<file path="src/rtl/alu_param.sv">
// alu_param: accumulator ALU with register file and optional shift-add
// multiplier (enabled by defining ALU_PARAM_MUL_EN).
// Ports:
//   i_clk, i_rst                  clock, synchronous active-high reset
//   i_valid / o_ready             request handshake
//   i_operation_code              4-bit opcode
//   i_direct_load, i_direct_data  immediate load into the accumulator
//   i_data_memory_read_enable     operand select (memory or RF)
//   i_data_memory                 memory operand
//   i_rf_wr_en/_addr, i_rf_rd_addr  register-file access
//   o_alu                         combinational result
//   o_acumulator, o_register_file accumulator and RF read data
//   o_carry, o_zero, o_done       registered flags and completion pulse
module alu_param #(
    parameter int  DATA_W   = 8,
    parameter int  RF_DEPTH = 4,
    localparam int AW       = $clog2(RF_DEPTH)
) (
    input  logic              i_clk,
    input  logic              i_rst,
    input  logic              i_valid,
    output logic              o_ready,
    input  logic [3:0]        i_operation_code,
    input  logic              i_direct_load,
    input  logic [DATA_W-1:0] i_direct_data,
    input  logic              i_data_memory_read_enable,
    input  logic [DATA_W-1:0] i_data_memory,
    input  logic              i_rf_wr_en,
    input  logic [AW-1:0]     i_rf_wr_addr,
    input  logic [AW-1:0]     i_rf_rd_addr,
    output logic [DATA_W-1:0] o_alu,
    output logic [DATA_W-1:0] o_acumulator,
    output logic [DATA_W-1:0] o_register_file,
    output logic              o_carry,
    output logic              o_zero,
    output logic              o_done
);

    localparam logic [3:0] OP_ADD = 4'b0000;
    localparam logic [3:0] OP_SUB = 4'b0001;
    localparam logic [3:0] OP_AND = 4'b0010;
    localparam logic [3:0] OP_OR  = 4'b0011;
    localparam logic [3:0] OP_XOR = 4'b0100;
    localparam logic [3:0] OP_NOT = 4'b0101;
    localparam logic [3:0] OP_LD  = 4'b0110;
    localparam logic [3:0] OP_ADC = 4'b0111;
    localparam logic [3:0] OP_SHL = 4'b1000;
    localparam logic [3:0] OP_SHR = 4'b1001;

    logic [DATA_W-1:0] acc_q, acc_d;
    logic              carry_q, carry_d;
    logic              zero_q, zero_d;
    logic              done_q, done_d;
    logic [DATA_W-1:0] rf_q [RF_DEPTH];

    logic [DATA_W-1:0] opnd;
    logic [DATA_W-1:0] alu_res;
    logic              alu_cy;
    logic              alu_wr;
    logic              accept;

`ifdef ALU_PARAM_MUL_EN
    localparam logic [3:0] OP_MUL = 4'b1010;
    localparam int         CW     = $clog2(DATA_W);
    localparam logic [CW-1:0] LAST = CW'(DATA_W - 1);

    typedef enum logic {S_IDLE, S_MUL} state_e;
    state_e state_q, state_d;

    logic [2*DATA_W-1:0] prod_q, prod_d;
    logic [2*DATA_W-1:0] mcand_q, mcand_d;
    logic [DATA_W-1:0]   mplier_q, mplier_d;
    logic [CW-1:0]       cnt_q, cnt_d;

    assign o_ready = (state_q == S_IDLE);
`else
    assign o_ready = 1'b1;
`endif

    assign accept = i_valid & o_ready;
    assign opnd   = i_data_memory_read_enable ? i_data_memory
                                              : rf_q[i_rf_rd_addr];

    // Result of the current opcode; alu_wr marks opcodes that write A.
    always_comb begin
        alu_res = '0;
        alu_cy  = 1'b0;
        alu_wr  = 1'b1;
        case (i_operation_code)
            OP_ADD: {alu_cy, alu_res} = {1'b0, acc_q} + {1'b0, opnd};
            OP_SUB: begin
                alu_res = acc_q - opnd;
                alu_cy  = (acc_q < opnd);
            end
            OP_AND: alu_res = acc_q & opnd;
            OP_OR:  alu_res = acc_q | opnd;
            OP_XOR: alu_res = acc_q ^ opnd;
            OP_NOT: alu_res = ~opnd;
            OP_LD:  alu_res = opnd;
            OP_ADC: {alu_cy, alu_res} = {1'b0, acc_q} + {1'b0, opnd}
                                      + {{DATA_W{1'b0}}, carry_q};
            OP_SHL: begin
                alu_res = acc_q << 1;
                alu_cy  = acc_q[DATA_W-1];
            end
            OP_SHR: begin
                alu_res = acc_q >> 1;
                alu_cy  = acc_q[0];
            end
            default: alu_wr = 1'b0;
        endcase
    end

    assign o_alu = alu_res;

    always_comb begin
        acc_d   = acc_q;
        carry_d = carry_q;
        done_d  = 1'b0;
`ifdef ALU_PARAM_MUL_EN
        state_d  = state_q;
        prod_d   = prod_q;
        mcand_d  = mcand_q;
        mplier_d = mplier_q;
        cnt_d    = cnt_q;
`endif
        if (accept) begin
            done_d = 1'b1;
            if (i_direct_load) begin
                acc_d   = i_direct_data;
                carry_d = 1'b0;
            end else if (alu_wr) begin
                acc_d   = alu_res;
                carry_d = alu_cy;
            end
`ifdef ALU_PARAM_MUL_EN
            else if (i_operation_code == OP_MUL) begin
                done_d   = 1'b0;
                state_d  = S_MUL;
                prod_d   = '0;
                mcand_d  = {{DATA_W{1'b0}}, acc_q};
                mplier_d = opnd;
                cnt_d    = '0;
            end
`endif
        end
`ifdef ALU_PARAM_MUL_EN
        // One shift-add step per cycle on the captured operands.
        if (state_q == S_MUL) begin
            prod_d   = prod_q + (mplier_q[0] ? mcand_q : '0);
            mcand_d  = mcand_q << 1;
            mplier_d = mplier_q >> 1;
            cnt_d    = cnt_q + 1'b1;
            if (cnt_q == LAST) begin
                acc_d   = prod_d[DATA_W-1:0];
                carry_d = |prod_d[2*DATA_W-1:DATA_W];
                done_d  = 1'b1;
                state_d = S_IDLE;
            end
        end
`endif
        zero_d = (acc_d == '0);
    end

    always_ff @(posedge i_clk) begin
        if (i_rst) begin
            acc_q   <= '0;
            carry_q <= 1'b0;
            zero_q  <= 1'b1;
            done_q  <= 1'b0;
        end else begin
            acc_q   <= acc_d;
            carry_q <= carry_d;
            zero_q  <= zero_d;
            done_q  <= done_d;
        end
    end

`ifdef ALU_PARAM_MUL_EN
    always_ff @(posedge i_clk) begin
        if (i_rst) begin
            state_q  <= S_IDLE;
            prod_q   <= '0;
            mcand_q  <= '0;
            mplier_q <= '0;
            cnt_q    <= '0;
        end else begin
            state_q  <= state_d;
            prod_q   <= prod_d;
            mcand_q  <= mcand_d;
            mplier_q <= mplier_d;
            cnt_q    <= cnt_d;
        end
    end
`endif

    // RF stores the accumulator value held before this edge.
    always_ff @(posedge i_clk) begin
        if (i_rst) begin
            for (int i = 0; i < RF_DEPTH; i++) begin
                rf_q[i] <= '0;
            end
        end else if (i_rf_wr_en) begin
            rf_q[i_rf_wr_addr] <= acc_q;
        end
    end

    assign o_acumulator    = acc_q;
    assign o_register_file = rf_q[i_rf_rd_addr];
    assign o_carry         = carry_q;
    assign o_zero          = zero_q;
    assign o_done          = done_q;

endmodule

</file>
<file path="config.mk">
export PLATFORM = ihp-sg13g2
export DESIGN_NAME = alu_param
export DESIGN_NICKNAME = d
export VERILOG_FILES = /design/src/rtl/alu_param.sv
export SDC_FILE = /design/constraint.sdc
export NUM_CORES = 1
export LEC_CHECK = 0
export BUFFER_PORTS_ARGS = -buffer_cell sg13g2_buf_4
export CORE_MARGIN = 25
export CORE_UTILIZATION = 50
export CTS_CLUSTER_DIAMETER = 150
export DETAILED_ROUTE_END_ITERATION = 7
export HOLD_SLACK_MARGIN = 0.1
export PLACE_DENSITY = 0.7
export SYNTH_ARGS = -nofsm -noshare
export SYNTH_HDL_FRONTEND = slang
export SYNTH_SLANG_ARGS = --single-unit
</file>
<file path="constraint.sdc">
create_clock -name i_clk -period 2.5 [get_ports i_clk]
set_input_delay 0.375 -clock i_clk [delete_from_list [all_inputs] [get_ports i_clk]]
set_output_delay 0.375 -clock i_clk [all_outputs]
set_load 0.05 [all_outputs]
</file>
<file path="ihp-sg13g2_excerpts/config.mk">
# Excerpt of ihp-sg13g2/config.mk
# The design's config.mk overrides what is set with ?=.
export DONT_USE_CELLS += \
sg13g2_lgcp_1 \
sg13g2_sighold \
sg13g2_slgcp_1 \
sg13g2_dfrbp_2
export IO_PLACER_V ?= Metal2
export IO_PLACER_H ?= Metal3
export MIN_ROUTING_LAYER    ?= Metal2
export MAX_ROUTING_LAYER    ?= Metal5
</file>
<file path="ihp-sg13g2_excerpts/tech.lef">
# Excerpt of ihp-sg13g2/lef/sg13g2_tech.lef
LAYER Metal1
  TYPE ROUTING ;
  DIRECTION HORIZONTAL ;
  PITCH 0.42 ;
  WIDTH 0.16 ;
END Metal1
LAYER Metal2
  TYPE ROUTING ;
  DIRECTION VERTICAL ;
  PITCH 0.48 ;
  WIDTH 0.20 ;
END Metal2
LAYER Metal3
  TYPE ROUTING ;
  DIRECTION HORIZONTAL ;
  PITCH 0.42 ;
  WIDTH 0.20 ;
END Metal3
LAYER Metal4
  TYPE ROUTING ;
  DIRECTION VERTICAL ;
  PITCH 0.48 ;
  WIDTH 0.20 ;
END Metal4
LAYER Metal5
  TYPE ROUTING ;
  DIRECTION HORIZONTAL ;
  PITCH 0.42 ;
  WIDTH 0.20 ;
END Metal5
# Excerpt of ihp-sg13g2/lef/sg13g2_stdcell.lef
SITE CoreSite
  CLASS CORE ;
  SIZE 0.48 BY 3.78 ;
END CoreSite
</file>
<file path="ihp-sg13g2_excerpts/setRC.tcl">
# Excerpt of ihp-sg13g2/setRC.tcl
# kohm/um and pF/um, for estimates until the routed wires are extracted.
set_layer_rc -layer Metal2 -resistance 2.53519E-03 -capacitance 1.69121E-04
set_layer_rc -layer Metal3 -resistance 1.54329E-03 -capacitance 1.82832E-04
set_layer_rc -layer Metal4 -resistance 6.31424E-04 -capacitance 1.66454E-04
set_layer_rc -layer Metal5 -resistance 6.84051E-04 -capacitance 8.57431E-05
set_wire_rc -signal -resistance 2.07259E-03 -capacitance 1.73072E-04
set_wire_rc -clock -resistance 2.48603E-03 -capacitance 1.44812E-04
</file>
<file path="ihp-sg13g2_excerpts/cells.lib">
/* Parts of the Liberty data used for synthesis and timing (excerpt, values as in the source).
   Cells: for some kinds of gate, the type with the most total area after synthesis. It also covers
   part of the worst setup path after layout. Delay tables are given for some arcs of that path. Of
   an arc's conditions, only those that set its delay on the path are kept. Other cells, attributes
   and tables are omitted. */
/* ihp-sg13g2/lib/sg13g2_stdcell_typ_1p20V_25C.lib */
library (sg13g2_stdcell_typ_1p20V_25C) {
  delay_model : table_lookup;
  capacitive_load_unit (1,pf);
  leakage_power_unit : "1pW";
  time_unit : "1ns";
  voltage_unit : "1V";
  nom_temperature : 25;
  nom_voltage : 1.2;
  operating_conditions (sg13g2_stdcell_typ_1p20V_25C) {
    process : 1;
    temperature : 25;
    voltage : 1.2;
  }
  lu_table_template (TIMING_DELAY_7x7ds1) {
    variable_1 : input_net_transition;
    variable_2 : total_output_net_capacitance;
  }
  cell (sg13g2_a21oi_1) {
    area : 9.072;
    cell_leakage_power : 114.477;
    pin (Y) {
      direction : "output";
      function : "!((A1*A2)+B1)";
    }
    pin (A1) {
      direction : "input";
      capacitance : 0.00301392;
      rise_capacitance : 0.00298592;
      fall_capacitance : 0.00304192;
    }
    pin (A2) {
      direction : "input";
      capacitance : 0.00304949;
      rise_capacitance : 0.00309582;
      fall_capacitance : 0.00300316;
    }
    pin (B1) {
      direction : "input";
      capacitance : 0.00287829;
      rise_capacitance : 0.0029488;
      fall_capacitance : 0.00280779;
    }
  }
  cell (sg13g2_buf_4) {
    area : 14.5152;
    pin (X) {
      direction : "output";
      function : "A";
      timing () {
        related_pin : "A";
        timing_sense : positive_unate;
        timing_type : combinational;
        cell_fall (TIMING_DELAY_7x7ds1) {
          index_1 ("0.0186, 0.0966, 0.174, 0.3294, 0.6408, 1.263, 2.5074");
          index_2 ("0.001, 0.0936, 0.156, 0.2592, 0.432, 0.72, 1.2");
          values ( \
            "0.0624446, 0.126646, 0.162059, 0.219971, 0.3164, 0.47678, 0.744084", \
            "0.0998451, 0.165055, 0.200625, 0.258456, 0.354944, 0.515315, 0.782426", \
            "0.124525, 0.191821, 0.227359, 0.285247, 0.381483, 0.541902, 0.809068", \
            "0.159644, 0.231784, 0.267445, 0.325087, 0.421314, 0.581694, 0.848629", \
            "0.206049, 0.287523, 0.324136, 0.381138, 0.476863, 0.636349, 0.903047", \
            "0.260422, 0.356317, 0.393672, 0.451581, 0.546171, 0.704788, 0.970741", \
            "0.316414, 0.433542, 0.476436, 0.536923, 0.632485, 0.792146, 1.05667" \
          );
        }
      }
    }
    pin (A) {
      direction : "input";
      capacitance : 0.00370215;
      rise_capacitance : 0.0038592;
      fall_capacitance : 0.00354511;
    }
  }
  cell (sg13g2_dfrbpq_1) {
    area : 48.9888;
    cell_leakage_power : 510.516;
    pin (Q) {
      direction : "output";
      function : "IQ";
    }
    pin (CLK) {
      direction : "input";
      capacitance : 0.00276968;
      rise_capacitance : 0.00296935;
      fall_capacitance : 0.00253673;
    }
    pin (D) {
      direction : "input";
      capacitance : 0.00141962;
      rise_capacitance : 0.00140953;
      fall_capacitance : 0.00142972;
    }
    pin (RESET_B) {
      direction : "input";
      capacitance : 0.00508666;
      rise_capacitance : 0.00509659;
      fall_capacitance : 0.00507838;
    }
    ff (IQ,IQN) {
      clear : "RESET_B'";
      clocked_on : "CLK";
      next_state : "D";
    }
  }
  cell (sg13g2_mux2_1) {
    area : 18.144;
    cell_leakage_power : 246.339;
    pin (X) {
      direction : "output";
      function : "(!S*A0)+(S*A1)";
      timing () {
        related_pin : "S";
        timing_sense : negative_unate;
        timing_type : combinational;
        when : "(A0 * !A1)";
        cell_fall (TIMING_DELAY_7x7ds1) {
          index_1 ("0.0186, 0.0966, 0.174, 0.3294, 0.6408, 1.263, 2.5074");
          index_2 ("0.001, 0.0234, 0.039, 0.0648, 0.108, 0.18, 0.3");
          values ( \
            "0.138607, 0.204684, 0.240811, 0.299048, 0.395457, 0.555442, 0.821987", \
            "0.171992, 0.237997, 0.274246, 0.332492, 0.428918, 0.58914, 0.855724", \
            "0.193266, 0.259153, 0.295551, 0.353757, 0.450214, 0.610351, 0.876965", \
            "0.223782, 0.289763, 0.326061, 0.384371, 0.480781, 0.640974, 0.90745", \
            "0.268417, 0.334422, 0.370815, 0.429111, 0.525507, 0.685743, 0.952196", \
            "0.330238, 0.396961, 0.433315, 0.491585, 0.588106, 0.748273, 1.01484", \
            "0.412935, 0.481315, 0.517845, 0.576458, 0.672935, 0.833431, 1.0999" \
          );
        }
      }
    }
    pin (A0) {
      direction : "input";
      capacitance : 0.00278055;
      rise_capacitance : 0.00282301;
      fall_capacitance : 0.00273808;
    }
    pin (A1) {
      direction : "input";
      capacitance : 0.00288461;
      rise_capacitance : 0.0029269;
      fall_capacitance : 0.00284232;
    }
    pin (S) {
      direction : "input";
      capacitance : 0.00505031;
      rise_capacitance : 0.00509659;
      fall_capacitance : 0.00500403;
    }
  }
  cell (sg13g2_nand2_1) {
    area : 7.2576;
    cell_leakage_power : 81.2456;
    pin (Y) {
      direction : "output";
      function : "!(A*B)";
    }
    pin (A) {
      direction : "input";
      capacitance : 0.00288593;
      rise_capacitance : 0.00292764;
      fall_capacitance : 0.00284422;
    }
    pin (B) {
      direction : "input";
      capacitance : 0.00297812;
      rise_capacitance : 0.00309603;
      fall_capacitance : 0.0028602;
    }
  }
  cell (sg13g2_nand4_1) {
    area : 10.8864;
    pin (Y) {
      direction : "output";
      function : "!(A*B*C*D)";
      timing () {
        related_pin : "C";
        timing_sense : negative_unate;
        timing_type : combinational;
        cell_rise (TIMING_DELAY_7x7ds1) {
          index_1 ("0.0186, 0.0966, 0.174, 0.3294, 0.6408, 1.263, 2.5074");
          index_2 ("0.001, 0.0234, 0.039, 0.0648, 0.108, 0.18, 0.3");
          values ( \
            "0.0334166, 0.0978735, 0.141451, 0.213195, 0.33303, 0.532658, 0.864787", \
            "0.06469, 0.141592, 0.186053, 0.257934, 0.377684, 0.577769, 0.909488", \
            "0.0828102, 0.177369, 0.226036, 0.300052, 0.420269, 0.619504, 0.951674", \
            "0.107008, 0.234149, 0.294039, 0.379005, 0.506083, 0.707777, 1.04007", \
            "0.137936, 0.317324, 0.397594, 0.507443, 0.659153, 0.87899, 1.21906", \
            "0.172154, 0.42507, 0.538469, 0.687246, 0.890213, 1.16166, 1.54586", \
            "0.203411, 0.556403, 0.721072, 0.936954, 1.21613, 1.58419, 2.07381" \
          );
        }
      }
    }
    pin (A) {
      direction : "input";
      capacitance : 0.00287103;
      rise_capacitance : 0.00290247;
      fall_capacitance : 0.00283958;
    }
    pin (B) {
      direction : "input";
      capacitance : 0.00301034;
      rise_capacitance : 0.00310698;
      fall_capacitance : 0.00291369;
    }
    pin (C) {
      direction : "input";
      capacitance : 0.00302907;
      rise_capacitance : 0.00313842;
      fall_capacitance : 0.00291972;
    }
    pin (D) {
      direction : "input";
      capacitance : 0.00299934;
      rise_capacitance : 0.00312127;
      fall_capacitance : 0.00287742;
    }
  }
  cell (sg13g2_o21ai_1) {
    area : 9.072;
    cell_leakage_power : 126.64;
    pin (Y) {
      direction : "output";
      function : "!((A1+A2)*B1)";
    }
    pin (A1) {
      direction : "input";
      capacitance : 0.00337155;
      rise_capacitance : 0.00346418;
      fall_capacitance : 0.00327892;
    }
    pin (A2) {
      direction : "input";
      capacitance : 0.0033406;
      rise_capacitance : 0.00352754;
      fall_capacitance : 0.00315366;
    }
    pin (B1) {
      direction : "input";
      capacitance : 0.00320963;
      rise_capacitance : 0.00329962;
      fall_capacitance : 0.00311964;
    }
  }
}
</file>
-- Word-level counts from Yosys, hierarchy flattened
Memories as Yosys holds them, arrays and structs flattened.
Index checks and enable logic that the tools add are counted.
- eq/ne operators: 9
- mux-type cells: 18
- add/sub/neg operators: 3
- reduce and logical (&&, ||, !) cells: 6
- shift operators: 0
- multipliers: 0
- div/mod/pow operators: 0
- bitwise logic cells: 4
- $lt $le $gt $ge: 1
- operators with widths (cell ; number):
    one-hot mux 8 bit (10 select lines) ; 1
    2-to-1 mux 8 bit ; 5
    equality test 4 x 3 -> 1 bit (second input constant) ; 4
    2-to-1 mux 1 bit ; 10
    OR reduction 10 bit ; 1
    adder 8 x 8 -> 9 bit ; 1
    adder 9 x 1 -> 9 bit ; 1
    bitwise AND 8 bit ; 1
    equality test 4 x 2 -> 1 bit (second input constant) ; 2
    equality test 4 bit (second input constant) ; 2
    logical NOT 8 bit ; 1
    less-than comparator 8 bit ; 1
    inverter 8 bit ; 1
    bitwise OR 8 bit ; 1
    OR reduction 8 bit ; 1
    subtractor 8 bit ; 1
    bitwise XOR 8 bit ; 1
    one-hot mux 1 bit (5 select lines) ; 1
    equality test 4 x 1 -> 1 bit (second input constant) ; 1
    logical NOT 4 bit ; 1
    2-to-1 mux 2 bit ; 1
    AND reduction 2 bit ; 1
    nonzero test 2 bit ; 1
- bits in latches: 0
- logic and storage cells: 46
- output and inout bits: 28
- input port bits: 30
- memory bits (writable): 32
- memories: 1
- register bits after elaboration: 11
- bits in read-only memories: 0
- memory list (memory ; depth ; bits a word ; rd ports ; clocked after Yosys merged registers in ; write ports ; RTL line ; text):
    rf_q ; 4 ; 8 ; 1 ; 0 ; 4 ; 54 ; logic [DATA_W-1:0] rf_q [RF_DEPTH];

-- Depth between registers and ports, before layout
An unclocked memory read counts as a cell.
- depth in word-level cells: 9
- mapped depth: 14
- depth with buffers taken out: 11

-- Worst setup path after synthesis
OpenSTA, ideal clock, no wires.
- kind: input port to output port
- from: in i_rf_rd_addr[0]
- to: out o_alu[6]
- stages on the path: 12
- buffers on the path: 2
- data arrival time: 2199 ps
- slack: -74 ps
- data required time: 2125 ps
- cell sequence: buf_16 > mux4_1 > a21oi_2 > and4_1 > a221oi_1 > nor3_2 > buf_4 > o21ai_1 > a221oi_1 > nand3b_1 > a21o_1 > nand2b_1
- word-level cells in the longest chain between the ends: 5
- elaborated cells on any way between the ends: 10
- those cells by class: 3 x add/sub; 2 x mux; 4 x bitwise; 1 x memory
- ends and longest elaborated chain (what ; RTL line ; text):
    from (decl) ; 30 ; input logic [AW-1:0] i_rf_rd_addr,
    memory (4 x 8 bit) (*) ; -- ;
    named net o_register_file[1] ; 33 ; output logic [DATA_W-1:0] o_register_file,
    2-to-1 mux 8 bit (*) ; 81 ; assign opnd = i_data_memory_read_enable ? i_data_memory
    adder 8 x 8 -> 9 bit ; 90, 100 ;
    adder 9 x 1 -> 9 bit ; 101 ; + {{DATA_W{1'b0}}, carry_q};
    one-hot mux 8 bit (10 select lines) (*) ; 89 ; case (i_operation_code)
    to (decl) ; 31 ; output logic [DATA_W-1:0] o_alu,
Mark *: on every way through the listed nets, which the timed path passes. The rest lies on a longest branch.

-- Worst setup path in the final report
- from: in i_data_memory_read_enable
- to: out o_alu[7]
- word-level cells in the longest chain between the ends: 4
- elaborated cells on any way between the ends: 9
- those cells by class: 3 x add/sub; 2 x mux; 4 x bitwise
- ends and longest elaborated chain (what ; RTL line ; text):
    from (decl) ; 26 ; input logic i_data_memory_read_enable,
    2-to-1 mux 8 bit (*) ; 81 ;
    adder 8 x 8 -> 9 bit ; 90, 100 ;
    adder 9 x 1 -> 9 bit ; 101 ;
    one-hot mux 8 bit (10 select lines) (*) ; 89 ;
Mark *: on every way between the ends. The rest lies on a longest branch, timed or not.

-- Use of the excerpt's cells after synthesis
- instances and area (library cell ; number ; area of all instances (um2)):
    dfrbpq_1 ; 43 ; 2106.5
    nand2_1 ; 85 ; 616.9
    mux2_1 ; 29 ; 526.2
    o21ai_1 ; 55 ; 499.0
    a21oi_1 ; 40 ; 362.9
    nand4_1 ; 9 ; 98.0
    buf_4 ; 2 ; 29.0
    other types (31) ; 327 ; 3490.5
    all cells ; 590 ; 7729.0

-- Cell delays on the worst setup path of the routed design
Loads are pin plus wire capacitance. Wire resistance can move a delay away from a plain table lookup.
- kind: input port to output port
- input arrival: 0.3750 ns
- arc by arc (library cell ; arc ; edge in and out ; wire delay to the input (ns) ; slew at the input (ns) ; fanout ; output load (pF) ; cell delay (ns)):
    buf_4 ; A to X ; fall to fall ; 0.0000 ; 0.0001 ; 8 ; 0.0454 ; 0.0839
    buf_8 ; A to X ; fall to fall ; 0.0006 ; 0.0476 ; 6 ; 0.0356 ; 0.0887
    inv_1 ; A to Y ; fall to rise ; 0.0013 ; 0.0289 ; 4 ; 0.0251 ; 0.0950
    buf_2 ; A to X ; rise to rise ; 0.0002 ; 0.1071 ; 6 ; 0.0328 ; 0.1462
    mux2_1 ; S to X ; rise to fall ; 0.0005 ; 0.0774 ; 2 ; 0.0090 ; 0.1875
    buf_1 ; A to X ; fall to fall ; 0.0000 ; 0.0513 ; 7 ; 0.0387 ; 0.1555
    nand2_1 ; B to Y ; fall to rise ; 0.0010 ; 0.1250 ; 2 ; 0.0083 ; 0.0862
    nor2b_1 ; B_N to Y ; rise to rise ; 0.0001 ; 0.0637 ; 3 ; 0.0171 ; 0.1858
    nand4_1 ; A to Y ; rise to fall ; 0.0004 ; 0.1599 ; 1 ; 0.0046 ; 0.1306
    nand4_1 ; C to Y ; fall to rise ; 0.0000 ; 0.1065 ; 1 ; 0.0037 ; 0.0767
    buf_2 ; A to X ; rise to rise ; 0.0000 ; 0.0532 ; 3 ; 0.0178 ; 0.0985
    a21o_1 ; A1 to X ; rise to rise ; 0.0004 ; 0.0473 ; 2 ; 0.0100 ; 0.1223
    nand3_1 ; A to Y ; rise to fall ; 0.0001 ; 0.0541 ; 1 ; 0.0056 ; 0.0844
    nand2b_1 ; B to Y ; fall to rise ; 0.0001 ; 0.0771 ; 1 ; 0.0103 ; 0.0778
    buf_8 ; A to X ; rise to rise ; 0.0001 ; 0.0634 ; 1 ; 0.0524 ; 0.0975
- data arrival time: 2.0974 ns
- data required time: 2.1250 ns
- slack: 0.0276 ns

==> impl_metrics.toml <==
[yosys]
ys_types = 38
synth-seq-area-share_pct = 27.3
synth.most_common_cell = "nand2_1"
synth_warnings = 1
synthTopCellsByCount = "nand2_1, o21ai_1, buf_1, dfrbpq_1, nor2_1"
synth_comb_area_leader = "simple AND/OR/NAND/NOR gates"
synth_cells = 590
synth_area_leaders = "dfrbpq_1, nand2_1, mux2_1"
synth_ff_type = "dfrbpq_1"
avgSynthCellArea_um2 = 13.1
synth_compound_area_share_pct = 19.7
synth_largest_area_cell = "dfrbpq_1"
synthXorXnorAreaFrac_pct = 2.63
syn_area_mm2 = 0.00773
synth.mux.area_fraction_pct = 10.5
yosys.area_share.simple_pct = 32.1
synth.top_cell.area_share_pct = 27.3
synth-seq-cells = 43

[clocking]
cts.htree.levels = 3
cts_buffer_depth = 2
numCtsBuffers = 9
clkLatencyLatePin_ps = 240
clk_pin_slew_ps = 40
cts_sinks = 43
cts-root-buf = "buf_4"
hold_buffers = 0
cts_tree = "done"

[floorplanning]
core_area_mm2 = 0.0150
start_util_pct = 51.6
die_h_um = 174
io_pins = 58
tapCellCount = 0
num_rows = 32
dieArea_mm2 = 0.0304
fp.dieW_um = 174

[global_routing]
grt_max_degree = 9
grt_pass1_vias = 4763
grt_antenna_before_repair = 0
grt_overflow = 0
grt_pass1_wl_um = 32000
grt_usage_pct = 9.01

[setup_path]
cp.arrival_ps = 2100
ff2ff_path_depth = 14
end_kind = "output port"
crit_end = "o_alu[7]"
rrSetupSlack_ps = 250
r2r_end = "o_zero"
required_ps = 2120
critical_path_class = "in2out"
startpoint_type = "input port"
crit-reg2reg-launch = "rf_q[3][2]"
crit_start = "i_data_memory_read_enable"
cp_max_fo = 8

[drt]
vias = 5054
post-route-drc-count = 0
drt_iter0_drc = 342
ant_nets = 0
drt_pass1_iterations = 4
routedWlPerCell_um = 26.9
vias_per_cell = 6.54
wirelength_um = 20800

[sta]
setup_violations = 0
drv_fanout = 0
hold_viol = 0
relSlewSlack_pct = 83.1
rsz0062_at_grt = "true"
fin_crit_ps = 2470
fmax_mhz = 404
fin_crit_sh_pct = 98.9
finClkSkew_ps = 9.57
tns_ps = 0
worst-slew-pin-transition_ps = 423
slew_viol_final = 0

[placement]
gp_congestion = 0.532
port_buffers = 56
hpwlAfterDp_um = 16900

[layout]
areaGrowthSynthToFinish_pct = 24.3
final_layout_size_suffix_gt1_share_pct = 13.5
post-route-util_pct = 64.1
antenna-diode-count = 0
n_fill_cell = 841
nNetsFinal = 800

[power_and_ir_drop]
max-vdd-ir-drop_uv = 2520
cellPowerDensity_mw_per_mm2 = 185
p_leak_nw = 383

[status]
status = "finished clean"

[job]
drv_cap = 0

[hold_path]
hp-class = "reg2reg"
-- flip-flops by register name (all words and copies together), names as in the netlist --
signal and cells:
o_carry 1, o_acumulator 8, o_done 1, o_zero 1
rf_q 32
-- stage by stage --
step / cell area [µm²] / total power, W / setup slack, ps / std cells / hold slack (ps)
floorplan: 8050 / 0.00129 / -51.1 / 633 / 266
global placement: 9170 / 0.00145 / -22.8 / 742 / 278
detailed placement: 9170 / 0.00146 / -77.3 / 742 / 285
CTS: 9410 / 0.00176 / 20.4 / 761 / 290
global route: 9610 / 0.00186 / -120 / 773 / 274
finish: 9610 / 0.00178 / 27.6 / 773 / 295
-- power by group --
group / switching [W] / internal, W
clock: 0.000166 / 0.000138
sequential: 0.0000142 / 0.000954
combinational: 0.000292 / 0.000215
total: 0.000472 / 0.00131
-- critical path, stage by stage --
cell	delay, ps
buf_4	80
buf_8	90
inv_1	100
buf_2	150
mux2_1	190
buf_1	160
nand2_1	90
nor2b_1	190
nand4_1	130
nand4_1	80
buf_2	100
a21o_1	120
nand3_1	80
nand2b_1	80
buf_8	100
-- logic make-up (layout without fill, tap and decap cells) --
family,after synthesis,in the layout
muxes,37,37
DFF,43,43
and+or+nand+nor,280,280
buffers and inverters,70,210
xor gates and xnor gates,14,14
other,1,44
AOI/OAI and AO/OA,145,145
-- worst min-delay path by stage --
stage / start / end / slack (ps) / depth (start not counted)
floorplan: rf_q[1][1] / rf_q[1][1] / 270 / 2
global placement: rf_q[2][4] / rf_q[2][4] / 280 / 2
detailed placement: rf_q[2][5] / rf_q[2][5] / 280 / 2
CTS: i_rst / rf_q[3][7] / 290 / 2
global route: i_rst / rf_q[3][7] / 270 / 2
finish: rf_q[2][5] / rf_q[2][5] / 290 / 2
-- area by class of cell --
type | count | area, µm² | area share, %
clock buffer | 9 | 131 | 1.36
clock inverter | 5 | 27.2 | 0.283
inverter | 17 | 92.5 | 0.963
multi-input combinational | 476 | 5060 | 52.7
sequential | 43 | 2120 | 22.0
tie | 44 | 319 | 3.32
timing repair buffer | 179 | 1860 | 19.4
-- layer usage --
layer / GRT usage [%] / wire [µm] / up-vias
Metal2: 24.2 / 10800 / 2368
Metal1: - / - / 2456
Metal3: 12.8 / 8430 / 226
Metal4: 0.350 / 1450 / 4
Metal5: 0 / 34 / -
-- repair_timing --
item | CTS | global route
setup endpoints to repair | 3 | 6
setup buffers | 5 | 13
pin swaps | 4 | 16
resized for setup | 6 | 19
-- placed cells by master (no fill, tap or decap), types with 5 or more instances in the layout --
master	count
nand2b_1	15
nor2_1	42
a22oi_1	10
nand3b_1	8
inv_1	22
and3_1	5
dfrbpq_2	5
a221oi_1	21
or2_1	6
a21oi_1	38
buf_1	103
mux4_1	7
nor3_1	15
nor2b_1	15
dfrbpq_1	38
o21ai_1	55
xnor2_1	10
a21o_1	16
nand2_1	84
and2_1	21
nand3_1	30
nand4_1	9
buf_4	63
nor4_1	6
and4_1	8
buf_2	16
tiehi	44
mux2_1	29
Note: power is estimated with default switching activity, not from simulation.
